File: config.mk
export PLATFORM = asap7
export DESIGN_NAME = booth_pp_gen
export DESIGN_NICKNAME = d
export VERILOG_FILES = /design/src/rtl/booth_pp_gen.sv
export SDC_FILE = /design/constraint.sdc
export NUM_CORES = 1
export LEC_CHECK = 0
export BUFFER_PORTS_ARGS = -buffer_cell BUFx2_ASAP7_75t_R
export CELL_PAD_IN_SITES_DETAIL_PLACEMENT = 0
export CELL_PAD_IN_SITES_GLOBAL_PLACEMENT = 1
export CORE_MARGIN = 0.5
export CORE_UTILIZATION = 45
export CORNER = WC
export CTS_CLUSTER_DIAMETER = 20
export DETAILED_ROUTE_END_ITERATION = 8
export HOLD_SLACK_MARGIN = 10.0
export PLACE_DENSITY_LB_ADDON = 0.2
export SYNTH_ARGS = -nofsm -noshare
export SYNTH_HDL_FRONTEND = slang
export SYNTH_SLANG_ARGS = --single-unit
File: constraint.sdc
# times in ps, capacitances in fF
create_clock -name clk -period 656 [get_ports clk]
set_clock_uncertainty 10 [all_clocks]
set_input_delay 65.6 -clock clk [delete_from_list [all_inputs] [get_ports clk]]
set_output_delay 65.6 -clock clk [all_outputs]
set_load 1 [all_outputs]
File: src/rtl/booth_pp_gen.sv
// Radix-4 Booth encoder and partial-product generator for the 16x16 signed multiplier.
// Two-stage valid/ready pipeline; rows use the sign-extension-encoded layout the Dadda tree expects.
module booth_pp_gen #(
  parameter int unsigned TAG_W = 4
) (
  input  logic             clk,
  input  logic             rst,
  input  logic             in_valid,
  output logic             in_ready,
  input  logic [15:0]      in_a,
  input  logic [15:0]      in_b,
  input  logic [TAG_W-1:0] in_tag,
  output logic             out_valid,
  input  logic             out_ready,
  output logic [19:0]      pp0,
  output logic [18:0]      pp1,
  output logic [18:0]      pp2,
  output logic [18:0]      pp3,
  output logic [18:0]      pp4,
  output logic [18:0]      pp5,
  output logic [18:0]      pp6,
  output logic [17:0]      pp7,
  output logic [7:0]       sign,
  output logic [TAG_W-1:0] out_tag
);

  localparam int unsigned OP_W   = 16;
  localparam int unsigned M_W    = OP_W + 1;
  localparam int unsigned W0_W   = OP_W + 2;
  localparam int unsigned ROWS   = 8;

  logic             s1_valid;
  logic [OP_W-1:0]  s1_a;
  logic [OP_W-1:0]  s1_b;
  logic [TAG_W-1:0] s1_tag;
  logic             s2_ready;

  assign s2_ready = !out_valid || out_ready;
  assign in_ready = !s1_valid || s2_ready;

  // Stage 1: operand capture
  always_ff @(posedge clk) begin
    if (rst) begin
      s1_valid <= 1'b0;
      s1_a     <= '0;
      s1_b     <= '0;
      s1_tag   <= '0;
    end else if (in_ready) begin
      s1_valid <= in_valid;
      if (in_valid) begin
        s1_a   <= in_a;
        s1_b   <= in_b;
        s1_tag <= in_tag;
      end
    end
  end

  // Booth digit decode: one/two select the multiple magnitude, neg the sign
  logic [OP_W:0]   b_ext;
  logic [ROWS-1:0] d_one;
  logic [ROWS-1:0] d_two;
  logic [ROWS-1:0] d_neg;

  always_comb begin
    b_ext = {s1_b, 1'b0};
    d_one = '0;
    d_two = '0;
    d_neg = '0;
    for (int i = 0; i < int'(ROWS); i++) begin
      case (b_ext[2*i +: 3])
        3'b001, 3'b010: d_one[i] = 1'b1;
        3'b011:         d_two[i] = 1'b1;
        3'b100: begin
          d_two[i] = 1'b1;
          d_neg[i] = 1'b1;
        end
        3'b101, 3'b110: begin
          d_one[i] = 1'b1;
          d_neg[i] = 1'b1;
        end
        default: ;
      endcase
    end
  end

  // Rows 1..7: one's-complemented multiple, the +1 travels on sign[i]
  logic [M_W-1:0] r [1:7];

  always_comb begin
    for (int i = 1; i < int'(ROWS); i++) begin
      logic [M_W-1:0] m;
      m = '0;
      if (d_one[i])      m = {s1_a[OP_W-1], s1_a};
      else if (d_two[i]) m = {s1_a, 1'b0};
      r[i] = m ^ {M_W{d_neg[i]}};
    end
  end

  // Row 0 is a true two's-complement product so -2 * -32768 stays exact
  logic [W0_W-1:0] a18;
  logic [W0_W-1:0] mag0;
  logic [W0_W-1:0] w0;

  always_comb begin
    a18  = {{2{s1_a[OP_W-1]}}, s1_a};
    mag0 = '0;
    if (d_one[0])      mag0 = a18;
    else if (d_two[0]) mag0 = W0_W'(a18 << 1);
    w0 = d_neg[0] ? W0_W'(-mag0) : mag0;
  end

  logic [19:0] pp0_d;
  logic [18:0] pp1_d, pp2_d, pp3_d, pp4_d, pp5_d, pp6_d;
  logic [17:0] pp7_d;
  logic [7:0]  sign_d;

  always_comb begin
    pp0_d  = {~w0[17], w0[17], w0[17], w0[16:0]};
    pp1_d  = {1'b1, ~r[1][16], r[1]};
    pp2_d  = {1'b1, ~r[2][16], r[2]};
    pp3_d  = {1'b1, ~r[3][16], r[3]};
    pp4_d  = {1'b1, ~r[4][16], r[4]};
    pp5_d  = {1'b1, ~r[5][16], r[5]};
    pp6_d  = {1'b1, ~r[6][16], r[6]};
    pp7_d  = {~r[7][16], r[7]};
    sign_d = {d_neg[7:1], 1'b0};
  end

  // Stage 2: registered partial-product set, held while downstream stalls
  always_ff @(posedge clk) begin
    if (rst) begin
      out_valid <= 1'b0;
      pp0       <= '0;
      pp1       <= '0;
      pp2       <= '0;
      pp3       <= '0;
      pp4       <= '0;
      pp5       <= '0;
      pp6       <= '0;
      pp7       <= '0;
      sign      <= '0;
      out_tag   <= '0;
    end else if (s2_ready) begin
      out_valid <= s1_valid;
      if (s1_valid) begin
        pp0     <= pp0_d;
        pp1     <= pp1_d;
        pp2     <= pp2_d;
        pp3     <= pp3_d;
        pp4     <= pp4_d;
        pp5     <= pp5_d;
        pp6     <= pp6_d;
        pp7     <= pp7_d;
        sign    <= sign_d;
        out_tag <= s1_tag;
      end
    end
  end

endmodule

==> metrics.md, run 1 <==
| Metric | Value |
|---|---|
| Final core occ | `a little under 50%` |
| Die height | `20.70 µm` |
| Crit-path max FO | `36` |
| CP bufs+invs | `2` |
| Startpoint Class | `flip-flop` |
| CTS tree | `done` |
| Wirelength per Cell | `2.453 µm` |
| Setup TNS | `0 ps` |
| Setup violations, final | `0` |
| Starting Density | `45.73%` |
| Clock sinks | `195` |
| Syn Nets | `1,491` |
| Clock latency on the worst-skew pair | `between 100 and 150 ps` |
| Total power | `770.9 µW` |
| Hold Crit Class | `in -> reg` |
| Unrepaired setup endpoints after global routing | `no` |
| Synthesized instance count | `1,451` |
| Final Net Count | `1,519` |
| Worst rel slew slack | `16.18%` |
| Core area | `around 380 µm²` |
| FILL cells | `2,060` |
| Crit path kind | `reg -> reg` |
| Maximum vdd drop | `1.732 mV` |
| Worst-path clk slew | `28 ps` |
| Fraction of layout cells with a size suffix above 1 | `50.37%` |
| FF+latch count, synth | `195` |
| CP endpoint kind | `flip-flop` |
| Routed vias/inst | `7.608` |
| Mean Syn Cell Area | `0.1204 µm²` |
| WP data arrival | `633 ps` |
| Top FF cell, synth | `DFFHQNx1` |
| Maximum buffer depth of the clock tree | `2` |
| Area Growth Syn to Fin | `5.758%` |
| HPWL Detailed | `2667 µm` |
| Port Buf Inserts | `just over 200` |
| Drt total wl | `4006 µm` |
| Critical Path Slowest Stage Cell | `OR2x2` |
| Largest delay share family, worst path | `simple AND/OR/NAND/NOR gates` |
| CP Cell Sequence | `NOR2x1, OR2x2, BUFx6f, BUFx6f, NAND2x1, OA211x2` |
| Root Driver | `BUFx4` |
| Num CTS Buffers | `17` |
| First-pass DRT Iterations | `4` |
| Unique masters post-synth | `35` |
| Post-layout min period | `524.7 ps` |
| Final Hold Viols | `0` |
| Sequential share of the synthesized area | `32.54%` |
| Global-route wire length before repair | `between 5000 and 6000 µm` |
| Final slew viol count | `0` |
| GRT overflow | `0` |
| Power Density | `4172 nW/µm²` |
| Post-route ant nets | `0` |
| Max Clock Freq | `1.906 GHz` |
| Slew @ Worst Pin | `268.2 ps` |
| Vias | `12,420` |
| Status | `finished clean` |
| RD Place Congestion | `0.5552` |
| Pin count of the biggest net entering global routing | `80` |
| Ys Warns | `1` |
| Initial drt markers | `465` |
| IO Count | `between 200 and 250` |
| Die area | `approximately 430 µm²` |
| Row cnt | `72` |
| Max incr delay on CP | `107 ps` |
| H-Tree Depth | `4` |
| Max Cap Viol | `0` |
| Final Cycle Share | `79.99%` |
| Async set-reset flop share out of synthesis | `0%` |
| Diode count | `0` |
| Leakage | `2.255 µW` |
| Die Wd | `20.70 µm` |
| Most common cell on crit path | `BUFx6f` |
| DRC | `0` |
| Mapped Area | `174.7 µm²` |
| Required time worst endpoint | `765 ps` |
| Vias in the first global route | `between 10,000 and 15,000` |
| GR Util All Layers | `11.04%` |
where the power goes:
group	total [µW]	internal (µW)	switching (µW)
sequential	330	307	22.2
combinational	202	109	91.7
clock	238	138	100
layout by cell type, fill, tap and decap left out, types with 2 or more instances in the layout:
master,Yosys,final
AND2x2,17,17
AND3x1,13,13
AND4x1,4,4
AO21x1,76,76
AO221x1,61,61
AOI211x1,4,4
AOI21x1,10,10
BUFx10,0,18
BUFx2,250,298
BUFx24,0,3
BUFx3,41,3
BUFx4f,2,2
BUFx5,0,3
BUFx6f,5,4
DFFHQNx1,195,194
INVx1,183,182
INVx2,2,2
INVx3,0,3
NAND2x1,143,143
NOR2x1,24,24
OA211x2,170,170
OA21x2,92,92
OA22x2,46,46
OA31x2,3,3
OAI21x1,9,9
OR2x2,10,10
OR3x1,15,15
XNOR2x2,59,59
XOR2x2,7,7
final timing paths:
check,start,to,slack (ps),depth (start not counted)
max reg2reg,out_valid,pp1[2],131,6
min,in_tag[3],s1_tag[3],27,4
min reg2reg,pp4[17],pp4[17],79,1
max,out_valid,pp1[2],131,6
metrics by stage:
step	hold slack (ps)	instance area, µm²	cells	worst slack, ps
CTS	20.77	184.8	1633	131.2
global placement	76.39	173.5	1528	154.4
finish	26.85	184.8	1633	131.3
detailed placement	77.43	173.5	1528	147.7
global route	15.44	184.8	1633	112.2
floorplan	72.49	174.7	1451	207.4
per-layer routing:
layer  global-route usage [%]  routed length [µm]
M2                      28.34                1760
M7                          0                   0
M6                          0                   3
M4                      3.114                 350
M5                      2.282                  89
M3                      20.43                1802
layout make-up:
| type | instances | area (µm²) | share of cell area (%) |
|---|---|---|---|
| multi-input combinational | 772 | 86.93 | 47.04 |
| timing repair buffer | 307 | 22.85 | 12.36 |
| inverter | 185 | 8.165 | 4.418 |
| clock buffer | 25 | 5.395 | 2.919 |
| tap | 144 | 4.199 | 2.272 |
| clock inverter | 4 | 0.3353 | 0.1815 |
| tie | 1 | 0.04374 | 0.02367 |
| sequential | 195 | 56.88 | 30.78 |
cells by family after synthesis:
logic type,count (synthesis),synth area share [%]
AOI/OAI and AO/OA,475,31.85
xor gates and xnor gates,66,6.058
buffers and inverters,483,17.68
DFF,195,32.54
other,1,0.02503
and+or+nand+nor,231,11.84
tightest hold or removal path, cell delays in order:
cell	delay, ps
BUFx2	23
BUFx2	26
BUFx2	26
OA211x2	46
flip-flops by register name, indices dropped and copies added (netlist names):
signal     flops
pp2           18
s1_tag         4
s1_valid       1
pp7           18
pp6           18
out_tag        4
pp0           19
out_valid      1
pp3           18
sign           7
s1_a          16
pp4           18
s1_b          16
pp5           18
pp1           19
synth_stat cells (all sizes together), types with 2 or more instances:
| library cell | count | area share (%) |
|---|---|---|
| NAND2 | 143 | 7.2 |
| AO221 | 61 | 5.1 |
| XOR2 | 7 | 0.64 |
| OA31 | 3 | 0.38 |
| OAI21 | 9 | 0.60 |
| OR2 | 10 | 0.50 |
| OA22 | 46 | 3.8 |
| BUF | 298 | 13 |
| AND5 | 2 | 0.23 |
| AOI211 | 4 | 0.40 |
| AOI21 | 10 | 0.67 |
| INV | 185 | 4.6 |
| OR3 | 15 | 0.75 |
| AND3 | 14 | 0.77 |
| XNOR2 | 59 | 5.4 |
| OA21 | 92 | 5.4 |
| NOR2 | 25 | 1.3 |
| AO21 | 77 | 3.9 |
| DFFHQN | 195 | 33 |
| AND2 | 17 | 0.85 |
| OA211 | 170 | 11 |
| AND4 | 4 | 0.23 |
repair_timing:
action	in CTS	in global routing
endpoints found under the hold margin	44	0
gates resized for setup	0	0
setup buffers	0	0
hold buffers	76	0
Note: power is estimated with default switching activity, not from simulation.
==> run 2: changes to the inputs <==
==> constraint.sdc (replaced) <==
# times in ps, capacitances in fF
create_clock -name clk -period 510 [get_ports clk]
set_clock_uncertainty 10 [all_clocks]
set_input_delay 51 -clock clk [delete_from_list [all_inputs] [get_ports clk]]
set_output_delay 51 -clock clk [all_outputs]
set_load 1 [all_outputs]
==> run 2 against run 1 <==
  * Routed wire length fell by 1.3%
  * Flip-flop and latch count unchanged
  * Total power rose by 30%
  * Register-to-register slack worse by 110 ps
  * Sequential share of layout area shrank 0.94 points
  * Design area rose by 3.1%
==> metrics.md, run 2 (synthesis results as in run 1) <==
| Metric | Value |
|---|---|
| Num CTS Buffers | `17 (unchanged)` |
| WP data arrival | `597 ps (-37 ps)` |
| Regs by FF count | `pp0: 19 flops, pp1: 19 flops` |
| Port Buf Inserts | `204 (unchanged)` |
| M4 routed WL | `342 µm (-2.3%)` |
| Max Clock Freq | `2.050 GHz (+7.6%)` |
| Final Net Count | `1,577 (+3.8%)` |
| Diode count | `0 (unchanged)` |
| Row cnt | `72 (unchanged)` |
| Highest routed metal layer | `M5` |
| IO Count | `206 (unchanged)` |
| Maximum buffer depth of the clock tree | `2 (unchanged)` |
| Required time worst endpoint | `619 ps (-146 ps)` |
| Maximum vdd drop | `2.208 mV (+27%)` |
| Post-route ant nets | `0 (unchanged)` |
| Power Density | `5266 nW/µm² (+26%)` |
| Vias | `12,650 (+1.8%)` |
| Slew @ Worst Pin | `167.3 ps (-100.9 ps)` |
| Root Driver | `BUFx4` |
| Post-Layout Cell Count | `1,694 (+3.7%)` |
| Clock latency on the worst-skew pair | `131 ps (+2 ps)` |
| Leakage | `2.330 µW (+3.3%)` |
| Pin count of the biggest net entering global routing | `75 (-6.3%)` |
| CP endpoint kind | `flip-flop` |
| Status | `finished clean` |
| Die Wd | `20.70 µm (unchanged)` |
| DP Area | `175.4 µm² (+1.1%)` |
| Worst-path clk slew | `27 ps (about the same)` |
| First-pass DRT Iterations | `4 (unchanged)` |
| Global-route wire length before repair | `5954 µm (-0.55%)` |
| Wirelength per Cell | `2.334 µm (-4.9%)` |
| FILL cells | `2,017 (-2.1%)` |
| DRC | `0 (unchanged)` |
| Final Cycle Share | `95.64% (+16 points)` |
| Startpoint Class | `flip-flop` |
| Post-layout min period | `487.8 ps (-36.93 ps)` |
| CTS tree | `done` |
| WL M2 | `1727 µm (-1.9%)` |
| Inst Count DP | `1,552 (+1.6%)` |
| Unrepaired setup endpoints after global routing | `no` |
| Starting Density | `45.73% (unchanged)` |
| Seq. cell area | `56.88 µm² (unchanged)` |
| Final Hold Viols | `0 (unchanged)` |
| HPWL Detailed | `2707 µm (+1.5%)` |
| Die height | `20.70 µm (unchanged)` |
| Area of the multi-input gates | `86.93 µm² (unchanged)` |
| Setup violations, final | `0 (unchanged)` |
| Vias in the first global route | `11,090 (+0.34%)` |
| Commonest cells after routing, fill and taps aside | `BUFx2 (354), DFFHQNx1 (194), INVx1 (182)` |
| Routed vias/inst | `7.469 (-1.8%)` |
| Max Cap Viol | `0 (unchanged)` |
| Commonest non-fill, non-tap cell in the layout | `BUFx2` |
| Setup TNS | `0 ps (unchanged)` |
| Hold Crit Class | `in -> reg` |
| RD Place Congestion | `0.5647 (+1.7%)` |
| GR Util All Layers | `10.91% (-0.13 points)` |
| Drt total wl | `3954 µm (-1.3%)` |
| Final slew viol count | `0 (unchanged)` |
| Crit path kind | `reg -> reg` |
| Fraction of layout cells with a size suffix above 1 | `52.32% (+2.0 points)` |
| Clock sinks | `195 (unchanged)` |
| Crit-path max FO | `15 (-58%)` |
| Fin area | `190.6 µm² (+3.1%)` |
| Die area | `428.7 µm² (unchanged)` |
| Initial drt markers | `483 (+3.9%)` |
| Area Growth Syn to Fin | `9.087%` |
| WL M3 | `1781 µm (-1.2%)` |
| Worst rel slew slack | `47.72% (+32 points)` |
| H-Tree Depth | `4 (unchanged)` |
| Core area | `382.1 µm² (unchanged)` |
| GRT overflow | `0 (unchanged)` |
| Worst hold slack | `16.56 ps (-10.29 ps)` |
run 2: cell count changes in the layout (fill, tap and decap cells not counted), moves of 2 or more:
cell | previous run | this run
BUFx5 | 3 | 1
BUFx6f | 4 | 8
INVx3 | 3 | 1
CKINVDCx5p33 | 0 | 4
BUFx2 | 298 | 354
run 2: critical path: stages (launching register included):
cell      delay [ps]
DFFHQNx1         110
BUFx2             78
AO21x1            38
OA31x2            48
AND5x2            61
AND4x1            51
OAI21x1           23
OA211x2           57
run 2: final cells by class:
cell class	instances	area share, %
multi-input cells	772	45.61
flip-flops and latches	195	29.84
repair buffers	365	14.30
inverters	185	4.284
clock buffers	22	2.501
well taps	144	2.203
clock inverters	10	1.239
tie cells	1	0.02295
run 2: where the power goes:
group	internal [µW]	switching [µW]
Combinational	146	124
Clock	166	147
Sequential	395	23.9
Total	707	295
run 2: path summary, 6_finish.rpt:
check	start	to	cells past startpoint	slack, ps
setup / recovery	s1_b[0]	pp0[18]	7	22
hold / removal	rst	pp1[18]	4	17
setup reg to reg	s1_b[0]	pp0[18]	7	22
hold reg to reg	pp6[17]	pp6[17]	1	78
run 2: per-stage QoR:
stage                     setup slack, ps  total power [µW]  utilization (%)
final                               22.21              1004            49.88
after global routing                5.103              1033            49.88
after CTS                           2.931              1005            49.61
after detailed placement            31.42             690.5            45.91
after global placement              38.87             689.9            45.91
after floorplan                     61.42             665.9                -
run 2: timing repair:
action                                  4_1_cts  5_1_grt
endpoints found under the hold margin        47       14
endpoints found under the setup margin        0        1
hold buffers                                 96       14
resized for setup                             0        1
setup buffers                                 0        0
run 2: routing by layer:
metal	GRT usage [%]	vias up
M1	-	4920
M2	28.26	6811
M3	20.24	788
M4	2.689	133
M5	2.339	0
M6	0	0
M7	0	-
